### config.mk
export PLATFORM = asap7
export DESIGN_NAME = mmio_bus_arbiter
export DESIGN_NICKNAME = d
export VERILOG_FILES = /design/src/rtl/mmio_bus_arbiter.sv
export SDC_FILE = /design/constraint.sdc
export NUM_CORES = 1
export LEC_CHECK = 0
export ABC_AREA = 1
export BUFFER_PORTS_ARGS = -buffer_cell BUFx2_ASAP7_75t_R
export CORE_ASPECT_RATIO = 1.25
export CORE_MARGIN = 3
export CORE_UTILIZATION = 57
export CORNER = TC
export DETAILED_ROUTE_END_ITERATION = 10
export PLACE_DENSITY = 0.94
export SYNTH_ARGS = -nofsm -noshare
export SYNTH_HDL_FRONTEND = slang
export SYNTH_SLANG_ARGS = --single-unit
### constraint.sdc
# times in ps, capacitances in fF
create_clock -name clk -period 1065 [get_ports clk]
set_clock_uncertainty 10 [all_clocks]
set_input_delay 53.25 -clock clk [delete_from_list [all_inputs] [get_ports clk]]
set_output_delay 53.25 -clock clk [all_outputs]
set_load 0.5 [all_outputs]
### src/rtl/mmio_bus_arbiter.sv
// Two-master arbiter for the MMIO peripheral register block.
// Every transaction runs IDLE -> ACCESS -> DONE, and the slave bus is driven only during ACCESS.
module mmio_bus_arbiter #(
    parameter int unsigned ARB_MODE  = 0,
    parameter int unsigned MAX_WAIT  = 4,
    parameter logic [31:0] IDLE_ADDR = 32'h0000_0000
) (
    input  logic        clk,
    input  logic        rst,
    input  logic        m0_req,
    input  logic        m0_we,
    input  logic [3:0]  m0_be,
    input  logic [31:0] m0_addr,
    input  logic [31:0] m0_wdata,
    output logic        m0_ack,
    output logic [31:0] m0_rdata,
    input  logic        m1_req,
    input  logic        m1_we,
    input  logic [3:0]  m1_be,
    input  logic [31:0] m1_addr,
    input  logic [31:0] m1_wdata,
    output logic        m1_ack,
    output logic [31:0] m1_rdata,
    output logic        s_we,
    output logic [3:0]  s_be,
    output logic [31:0] s_addr,
    output logic [31:0] s_wdata,
    input  logic [31:0] s_rdata,
    output logic        gnt_id,
    output logic        busy
);

    typedef enum logic [1:0] {
        ST_IDLE,
        ST_ACCESS,
        ST_DONE
    } state_t;

    localparam logic [3:0] LP_MAX_WAIT = 4'(MAX_WAIT);

    state_t      r_state;
    logic        r_m0_ack;
    logic        r_m1_ack;
    logic [31:0] r_m0_rdata;
    logic [31:0] r_m1_rdata;
    logic        r_s_we;
    logic [3:0]  r_s_be;
    logic [31:0] r_s_addr;
    logic [31:0] r_s_wdata;
    logic        r_gnt_id;
    logic        r_busy;
    logic        r_last_grant;
    logic [3:0]  r_wait_cnt;

    logic        w_any_req;
    logic        w_pick_m1;
    logic        w_sel_we;
    logic [3:0]  w_sel_be;
    logic [31:0] w_sel_addr;
    logic [31:0] w_sel_wdata;

    always_comb begin
        w_any_req = m0_req | m1_req;
        if (ARB_MODE == 0) begin
            w_pick_m1 = m1_req & (~m0_req | ~r_last_grant);
        end else begin
            w_pick_m1 = m1_req & (~m0_req | (r_wait_cnt == LP_MAX_WAIT));
        end
        w_sel_we    = w_pick_m1 ? m1_we    : m0_we;
        w_sel_be    = w_pick_m1 ? m1_be    : m0_be;
        w_sel_addr  = w_pick_m1 ? m1_addr  : m0_addr;
        w_sel_wdata = w_pick_m1 ? m1_wdata : m0_wdata;
    end

    always_ff @(posedge clk or posedge rst) begin
        if (rst) begin
            r_state      <= ST_IDLE;
            r_m0_ack     <= 1'b0;
            r_m1_ack     <= 1'b0;
            r_m0_rdata   <= '0;
            r_m1_rdata   <= '0;
            r_s_we       <= 1'b0;
            r_s_be       <= '0;
            r_s_addr     <= IDLE_ADDR;
            r_s_wdata    <= '0;
            r_gnt_id     <= 1'b0;
            r_busy       <= 1'b0;
            r_last_grant <= 1'b1;
            r_wait_cnt   <= '0;
        end else begin
            unique case (r_state)
                ST_IDLE: begin
                    // Starvation counter only moves when m1 actually asks and loses.
                    if (!m1_req || w_pick_m1) begin
                        r_wait_cnt <= '0;
                    end else if (r_wait_cnt != LP_MAX_WAIT) begin
                        r_wait_cnt <= r_wait_cnt + 4'd1;
                    end
                    if (w_any_req) begin
                        r_s_we       <= w_sel_we;
                        r_s_be       <= w_sel_be;
                        r_s_addr     <= w_sel_addr;
                        r_s_wdata    <= w_sel_wdata;
                        r_gnt_id     <= w_pick_m1;
                        r_last_grant <= w_pick_m1;
                        r_busy       <= 1'b1;
                        r_state      <= ST_ACCESS;
                    end
                end
                ST_ACCESS: begin
                    if (!r_s_we) begin
                        if (r_gnt_id) begin
                            r_m1_rdata <= s_rdata;
                        end else begin
                            r_m0_rdata <= s_rdata;
                        end
                    end
                    r_m0_ack  <= ~r_gnt_id;
                    r_m1_ack  <= r_gnt_id;
                    r_s_we    <= 1'b0;
                    r_s_be    <= '0;
                    r_s_addr  <= IDLE_ADDR;
                    r_s_wdata <= '0;
                    r_state   <= ST_DONE;
                end
                ST_DONE: begin
                    r_m0_ack <= 1'b0;
                    r_m1_ack <= 1'b0;
                    r_busy   <= 1'b0;
                    r_state  <= ST_IDLE;
                end
                default: begin
                    r_state <= ST_IDLE;
                end
            endcase
        end
    end

    assign m0_ack   = r_m0_ack;
    assign m1_ack   = r_m1_ack;
    assign m0_rdata = r_m0_rdata;
    assign m1_rdata = r_m1_rdata;
    assign s_we     = r_s_we;
    assign s_be     = r_s_be;
    assign s_addr   = r_s_addr;
    assign s_wdata  = r_s_wdata;
    assign gnt_id   = r_gnt_id;
    assign busy     = r_busy;

endmodule
==> qor.yml, run 1 <==
crit_type: "reg2out"
synth_cells: 894
outcome: "completed"
htreeDepth: 4
rr_worst_depth: 4
fmax_mhz: 1900
final.setup.tns_ps: 0
core_sq_um: 201
regToRegEndpoint: "m1_rdata[22]"
avgRoutedWirePerCell_um: 2.44
hold_viol: 0
clk_latency_ps: 85
numPortBuffers: 310
synth_area_sq_um: 119
holdPathStages: 4
max-clock-path-buffers: 2
min_period_ps: 527
grt_max_degree: 108
slew_headroom: 0.141
start_util: 0.590
grt_overflow_total: 0
rsz0062_at_grt: "no"
chipHeight_um: 22.1
crit_path_start_kind: "register"
clkSinkCount: 140
setup_viol: 0
grt_pass1_vias: 10506
power_per_cell_area_nw_per_um2: 5630
yosysSeqAreaShare: 0.447
synth_area_per_cell_sq_um: 0.133
io_pins: 311
synth_top_area_cell: "DFFASRHQNx1"
r2r_slack_ps: 581
die_area_sq_um: 419
m2_usage: 0.207
cap_violations: 0
num_vias: 10884
post_cts_resized: 0
vias_per_cell: 6.34
r2r_start: "gnt_id"
rows: 58
final_nets: 1763
clock-root-buffer: "BUFx4"
cts_tree: "done"
grt.busiest_layer: "M3"
p_leak_uw: 0.117
layout-drive-gt1-share: 0.439
ant_nets: 0
cts-buffers-inserted: 17
dp_hpwl_um: 2630
die_w_um: 18.9
ys_types: 24
gp_congestion: 0.568
syn2layout_area_growth_pct: 44.8
ys_ff_latch: 140
grt_pass1_wl_um: 6110
antenna_cells: 0
dpl-instance-area_sq_um: 147
track_usage: 0.117
cts.clk_slew.worst_paths_ps: 17
drtIter0Drc: 232
post-route-period-util: 0.495
drv_slew: 0
synth.area.top_cells: "DFFASRHQNx1 (45%), OAI21x1 (20%), INVx1 (8.8%)"
ir_drop_uv: 2080
cp_max_fo: 35
yosysTopAreaCellShare: 0.447
use_m4: 0.0925
routed_wl_um: 4190
worstMarginPinSlew_ps: 275
m3_usage: 0.230
holdBufCountCts: 262
fin_area_sq_um: 172
holdCritStartpoint: "s_rdata[23]"
min_path_type: "in2reg"
firstDrtPassIters: 4
ys.warnings.count: 1
crit_path_end_kind: "output pin"
drc_errors: 0
post-cts-setup-buffers: 0
min_to: "m0_rdata[23]"
required_ps: 1002
cp.arrival_ps: 464
-- final cells by class --
| type | instances | area, sq um |
|---|---|---|
| Sequential cell | 140 | 53.1 |
| Clock inverter | 13 | 1.92 |
| Timing Repair Buffer | 591 | 43.3 |
| Multi-Input combinational cell | 455 | 49.7 |
| Tap cell | 116 | 3.38 |
| Inverter | 244 | 10.8 |
| Tie cell | 140 | 6.12 |
| Clock buffer | 19 | 3.72 |
| Fill cell | 650 | 29.2 |
-- cell usage after synthesis --
master and count:
AO21x1 2, AND2x2 69, INVx3 1, OAI21x1 205, INVx1 240, BUFx10 1, NAND2x2 2, BUFx4 1
BUFx12f 3, NOR2x2 3, TIEHIx1 1, NOR2x1 33, NOR3x2 1, AOI21x1 33, BUFx2 34, INVx2 2
NAND2x1 73, OAI22x1 2, BUFx6f 6, XOR2x2 1, NOR3x1 31, DFFASRHQNx1 140, INVx4 1, BUFx3 9
-- worst max path at each step --
stage / from / slack, ps / end
3_5_place_dp: gnt_id / 603 / m1_rdata[30]
4_1_cts: gnt_id / 552 / gnt_id
3_3_place_gp: gnt_id / 604 / m1_rdata[9]
5_1_grt: gnt_id / 526 / gnt_id
6_report: gnt_id / 538 / gnt_id
2_1_floorplan: rst / 469 / r_last_grant
-- worst max-delay path: stages, from the launching register on --
cell,delay [ps]
DFFASRHQNx1,167
INVx3,128
BUFx2,55
-- per-layer routing --
metal  share of wire  vias to the layer above  wire length, um
M1                 -                     3919                -
M2              0.26                     5610             1100
M3              0.47                     1141             1970
M4              0.20                      214              835
M5             0.069                        0              290
M6                 0                        0                0
M7                 0                        -                0
-- cell families after synthesis --
logic type | share of synthesized area
other | 0.000368
xor gates and xnor gates | 0.00135
and+or+nand+nor | 0.179
DFF | 0.447
buffers and inverters | 0.135
AOI/OAI and AO/OA | 0.238
-- sequential cells by signal (all words and copies together) (netlist names), 2 cells and up --
signal / flops
s_addr: 32
r_state: 2
s_wdata: 32
m1_rdata: 32
m0_rdata: 32
s_be: 4
-- placed cells by master (no fill, tap or decap), drive strengths merged --
cell type | Yosys | routed
BUF | 54 | 610
INV | 244 | 254
OAI21 | 205 | 205
DFFASRHQN | 140 | 140
TIEHI | 1 | 140
NAND2 | 75 | 75
AND2 | 69 | 69
NOR2 | 36 | 36
AOI21 | 33 | 33
NOR3 | 32 | 32
CKINVDC | 0 | 3
AO21 | 2 | 2
OAI22 | 2 | 2
XOR2 | 1 | 1
-- power by group --
part / internal [uW] / switching, uW
registers: 257 / 33.0
logic: 218 / 310
clock network: 79.1 / 71.8
total: 554 / 415
-- metrics by stage --
stage	power, uW	hold WS [ps]	instances	utilization	setup WS [ps]
2_1_floorplan	631	44.1	1033	-	469
3_3_place_gp	740	46.4	1413	0.728	604
3_5_place_dp	747	46.5	1413	0.728	603
4_1_cts	949	0.0142	1707	0.851	552
5_1_grt	1000	-0.0193	1718	0.855	526
6_report	969	3.44	1718	0.855	538
(Power assumes the default switching activity.)
==> run 2, diff against run 1 <==
--- a/config.mk
+++ b/config.mk
@@ -5,14 +5,14 @@
 export SDC_FILE = /design/constraint.sdc
 export NUM_CORES = 1
 export LEC_CHECK = 0
-export ABC_AREA = 1
+export ABC_AREA = 0
 export BUFFER_PORTS_ARGS = -buffer_cell BUFx2_ASAP7_75t_R
 export CORE_ASPECT_RATIO = 1.25
 export CORE_MARGIN = 3
-export CORE_UTILIZATION = 57
+export CORE_UTILIZATION = 50
 export CORNER = TC
 export DETAILED_ROUTE_END_ITERATION = 10
-export PLACE_DENSITY = 0.94
+export PLACE_DENSITY = 0.87
 export SYNTH_ARGS = -nofsm -noshare
 export SYNTH_HDL_FRONTEND = slang
 export SYNTH_SLANG_ARGS = --single-unit
==> constraint.sdc (replaced) <==
# times in ps, capacitances in fF
create_clock -name clk -period 503 [get_ports clk]
set_clock_uncertainty 10 [all_clocks]
set_input_delay 25.15 -clock clk [delete_from_list [all_inputs] [get_ports clk]]
set_output_delay 25.15 -clock clk [all_outputs]
set_load 0.5 [all_outputs]
==> run 2 against run 1 <==
Against the previous run: the run now ends with negative hold slack unresolved; first-iteration DRC count grew 120%; routed wire length grew 9.6%; die area shrank 2.9%; sequential power grew 130%; design area shrank 7.7%; clock power grew 120%; synthesized area shrank 16%; setup slack lost 470 ps; synthesized cell count shrank 25%; critical path type is now reg2reg; largest cell class unchanged.
==> qor.yml, run 2 <==
multi_input_area_sq_um: 33.8
ys_ff_latch: 140
cts.clk_slew.worst_paths_ps: 16
slew_headroom: 0.121
chipHeight_um: 21.8
synth_area_per_cell_sq_um: 0.149
p_total_uw: 1990
cp_cell_sequence: "AND3x1, BUFx6f, AND3x1, AO221x2, BUFx2"
drc_errors: 0
routed-wl-m4_um: 1140
crit_type: "reg2reg"
required_ps: 558
ys_types: 23
synth-adder-area-share: 0
final.setup.tns_ps: 0
cp_max_fo: 56
cp.arrival_ps: 488
violations: "negative hold slack"
clk_latency_ps: 83
hold_viol: 5
ant_nets: 0
drtIter0Drc: 520
routed_wl_um: 4590
clock-root-buffer: "BUFx4"
cap_violations: 0
p_leak_uw: 0.113
die_w_um: 18.6
power_per_cell_area_nw_per_um2: 12500
synth-simple-area-share: 0.150
dp_hpwl_um: 2550
ys.flop_type: "DFFASRHQNx1"
firstDrtPassIters: 4
layout_commonest_cell: "BUFx2"
grt_pass1_wl_um: 5710
max-clock-path-buffers: 2
die_area_sq_um: 407
synth.most_common_cell: "INVx1"
grt_max_degree: 96
wl_m2_um: 1030
wl_m3_um: 2030
regArea_sq_um: 53.1
synth_comb_area_leader: "compound AO/OA/AOI/OAI gates"
synth_top_area_cell: "DFFASRHQNx1"
start_util: 0.516
post-route-period-util: 0.860
rows: 57
track_usage: 0.113
synth.cells.most_frequent: "INVx1 (171), DFFASRHQNx1 (140), AND3x1 (73), AO221x2 (68), BUFx2 (38)"
numPortBuffers: 310
syn2layout_area_growth_pct: 58.9
post-cts-setup-buffers: 0
avgRoutedWirePerCell_um: 2.94
final_nets: 1612
io_pins: 311
setup_viol: 0
critPathMostFrequentCell: "AND3x1"
min_path_type: "in2async"
synth.area.top_cells: "DFFASRHQNx1 (53%), AO221x2 (11%), INVx1 (7.5%)"
yosysTopAreaCellShare: 0.531
fmax_mhz: 2310
slowest_delay_ps: 133
synth-xor-area-share: 0
layout_common_cells: "BUFx2 (664), INVx1 (170), DFFASRHQNx1 (140), TIEHIx1 (140), AND3x1 (73)"
min_period_ps: 432
crit_path_start_kind: "register"
synth_cells: 669
synth_area_sq_um: 99.9
core_sq_um: 194
synthArstFlopShare: 1.00
ir_drop_uv: 4640
crit_path_end_kind: "register"
cts_tree: "done"
outcome: "finished, violations left"
synth_compound_area_frac: 0.189
layout-drive-gt1-share: 0.564
drv_slew: 0
num_vias: 11370
rsz0062_at_grt: "no"
antenna_cells: 0
fillCellCount: 685
vias_per_cell: 7.27
fin_area_sq_um: 159
ys.warnings.count: 1
hold_slack_ps: -1.47
worstMarginPinSlew_ps: 281
grt_pass1_vias: 9395
slowest_stage: "DFFASRHQNx1"
yosysSeqAreaShare: 0.531
cts-buffers-inserted: 17
gp_congestion: 0.569
htreeDepth: 4
clkSinkCount: 140
grt_overflow_total: 0
dpl-instance-area_sq_um: 128
run 2: changes by cell type in the layout (fill, tap and decap cells not counted), sizes merged, moves of 34 or more:
cell and change:
BUF +90, NAND2 -71, OAI21 -204, INV -74
AO221 +69, NOR2 -34, AND2 -67, OA21 +35
AND3 +73
run 2: critical path, delay by kind of cell (launching register included):
kind	cells	cell delay [ps]
and+or+nand+nor	2	143
DFF	1	133
buffers and inverters	2	74
AOI/OAI and AO/OA	1	27
run 2: cells by family (layout without fill, tap and decap cells):
logic type             Yosys count  after routing
AO/OA/AOI/OAI                  141            141
buffers and inverters          238            880
flip-flops                     140            140
other                            1            140
AND/OR/NAND/NOR                149            149
run 2: metal layers:
metal,GRT usage,vias to the layer above,share of wire
M6,0,4,0.0013
M5,0.0567,8,0.080
M3,0.207,1843,0.44
M2,0.198,5495,0.22
M4,0.101,294,0.25
M7,0,-,0.0026
M1,-,3726,-
run 2: cell type report:
type | count | area share
Sequential cell | 140 | 0.334
Clock buffer | 24 | 0.0296
Tie cell | 140 | 0.0386
Timing Repair Buffer | 676 | 0.312
Tap cell | 114 | 0.0209
Inverter | 173 | 0.0481
Clock inverter | 7 | 0.00376
Multi-Input combinational cell | 290 | 0.213
run 2: worst paths after layout:
| check | start | cells past startpoint | slack, ps | to |
|---|---|---|---|---|
| hold reg to reg | m0_rdata[22] | 1 | 47 | m0_rdata[22] |
| max in group asynchronous | rst | 5 | 298 | s_addr[4] |
| setup reg to reg | r_state[1] | 5 | 71 | s_addr[9] |
| setup / recovery | r_state[1] | 5 | 71 | s_addr[9] |
| hold / removal | rst | 4 | -1 | s_addr[9] |
| min in group clk | m0_addr[24] | 5 | 5 | s_addr[24] |
run 2: metrics by stage:
stage | instances | utilization | setup WS, ps
6_report | 1564 | 0.820 | 70.5
4_1_cts | 1453 | 0.778 | 99.5
3_5_place_dp | 1179 | 0.660 | 118
5_1_grt | 1564 | 0.820 | 67.5
2_1_floorplan | 808 | - | 201
3_3_place_gp | 1179 | 0.660 | 119
run 2: timing repair:
action | 4_1_cts | 5_1_grt
hold endpoints to repair | 229 | 161
hold buffers | 243 | 111
resized for setup | 0 | 0
run 2: where the power goes:
| group | switching (uW) | total, uW | internal [uW] | leakage [uW] |
|---|---|---|---|---|
| combinational | 503 | 996 | 493 | 0.0810 |
| clock | 138 | 336 | 198 | 0.00767 |
| sequential | 88.5 | 654 | 566 | 0.0245 |
| total | 730 | 1990 | 1260 | 0.113 |
==> run 3, diff against run 2 <==
--- a/config.mk
+++ b/config.mk
@@ -8,10 +8,11 @@
 export ABC_AREA = 0
 export BUFFER_PORTS_ARGS = -buffer_cell BUFx2_ASAP7_75t_R
 export CORE_ASPECT_RATIO = 1.25
-export CORE_MARGIN = 3
+export CORE_MARGIN = 1
 export CORE_UTILIZATION = 50
 export CORNER = TC
 export DETAILED_ROUTE_END_ITERATION = 10
+export MAX_ROUTING_LAYER = M5
 export PLACE_DENSITY = 0.87
 export SYNTH_ARGS = -nofsm -noshare
 export SYNTH_HDL_FRONTEND = slang
==> run 3 against run 2 <==
Against the previous run: the run now ends clean; flip-flop and latch count unchanged; core utilization decreased by 1.5 points; critical path depth down 1; register-to-register slack gained 71 ps; routed wire length fell by 18%; sequential power decreased by 0.8%; first-iteration DRC count is 25% lower; count of clock-buffer cells in the layout shrank 3; total power down 2.6%; largest cell class unchanged; largest power group unchanged; highest routed layer is now M5.
==> qor.yml, run 3 (synthesized netlist as in run 2, its figures left out) <==
drv_slew: 0
holdPathStages: 4
gp_congestion: 0.646
min_path_type: "in2reg"
die_area_sq_um: 261
layout.cells.non_filler: 1569
slew_headroom: 0.172
track_usage: 0.198
grt_pass1_wl_um: 5020
rows: 58
cts.clk_slew.worst_paths_ps: 15
crit_path_end_kind: "register"
required_ps: 558
dp_hpwl_um: 1880
ant_nets: 0
firstDrtPassIters: 4
final_nets: 1616
clkSinkCount: 140
rr_worst_depth: 4
crit_path_start_kind: "register"
routed_wl_um: 3760
die_w_um: 14.6
numPortBuffers: 310
fmax_mhz: 2770
vias_per_cell: 7.03
grt_overflow_total: 0
drc_errors: 0
hold_viol: 0
avgRoutedWirePerCell_um: 2.40
grt_pass1_vias: 9571
layout_commonest_cell: "BUFx2"
setup_viol: 0
worstMarginPinSlew_ps: 265
antenna_cells: 0
core_sq_um: 197
dpl_worst_slack_ps: 172
clock-root-buffer: "BUFx4"
post-route-period-util: 0.718
ir_drop_uv: 4770
outcome: "completed"
grt_max_degree: 85
min_period_ps: 361
num_vias: 11026
cts_tree: "done"
clk_latency_ps: 84
fin_util: 0.805
place_inst: 1181
fin_ws_ps: 142
max-clock-path-buffers: 2
cp.arrival_ps: 416
p_leak_uw: 0.113
holdCritStartpoint: "s_rdata[27]"
final.setup.tns_ps: 0
layout-drive-gt1-share: 0.565
syn2layout_area_growth_pct: 58.8
rsz0062_at_grt: "no"
r2r_start: "r_state[1]"
cap_violations: 0
cp-startpoint: "r_state[1]"
power_per_cell_area_nw_per_um2: 12200
chipHeight_um: 17.8
hold_slack_ps: 3.42
cts-buffers-inserted: 17
crit_type: "reg2reg"
start_util: 0.507
layout_common_cells: "BUFx2 (669), INVx1 (170), DFFASRHQNx1 (140), TIEHIx1 (140), AND3x1 (73)"
cp_max_fo: 70
drtIter0Drc: 390
htreeDepth: 4
post-cts-setup-buffers: 0
io_pins: 311
==> run 3: per-layer routing <==
| metal | wire length [um] | GRT usage | up-vias |
|---|---|---|---|
| M1 | - | - | 3733 |
| M2 | 980 | 0.306 | 5520 |
| M3 | 1880 | 0.312 | 1519 |
| M4 | 675 | 0.0731 | 254 |
| M5 | 228 | 0.0543 | 0 |
| M6 | 0 | - | 0 |
| M7 | 0 | - | - |
==> run 3: layout make-up <==
| cell class | count | area [sq um] |
|---|---|---|
| Clock buffer | 21 | 3.99 |
| Clock inverter | 9 | 0.773 |
| Fill cell | 726 | 38.3 |
| Inverter | 173 | 7.64 |
| Multi-Input combinational cell | 290 | 33.8 |
| Sequential cell | 140 | 53.1 |
| Tap cell | 116 | 3.38 |
| Tie cell | 140 | 6.12 |
| Timing Repair Buffer | 680 | 49.9 |
==> run 3: worst max-delay path: stages (launching register included) <==
cell,delay [ps]
DFFASRHQNx1,85
AND3x1,39
OA21x2,104
AO221x2,65
BUFx2,22
==> run 3: what timing repair did <==
item | 4_1_cts | 5_1_grt
hold endpoints to repair | 218 | 105
resized for setup | 0 | 0
hold buffers | 243 | 115
==> run 3: power by group <==
group	internal, uW	switching (uW)
logic	493	482
registers	566	83.6
clock network	170	140
total	1230	706
==> run 3: path summary, 6_finish.rpt <==
kind,to,slack (ps)
min reg2reg,m0_rdata[10],48
max in group asynchronous,s_wdata[23],339
min,m1_rdata[27],3
min in group asynchronous,m1_rdata[3],12
max reg2reg,s_addr[13],142
max,s_addr[13],142
==> run 3: metrics by stage <==
step | cell area, sq um | power, uW
3_3_place_gp | 128 | 1430
4_1_cts | 150 | 1860
5_1_grt | 159 | 1980
3_5_place_dp | 128 | 1450
2_1_floorplan | 106 | 1220
6_report | 159 | 1930
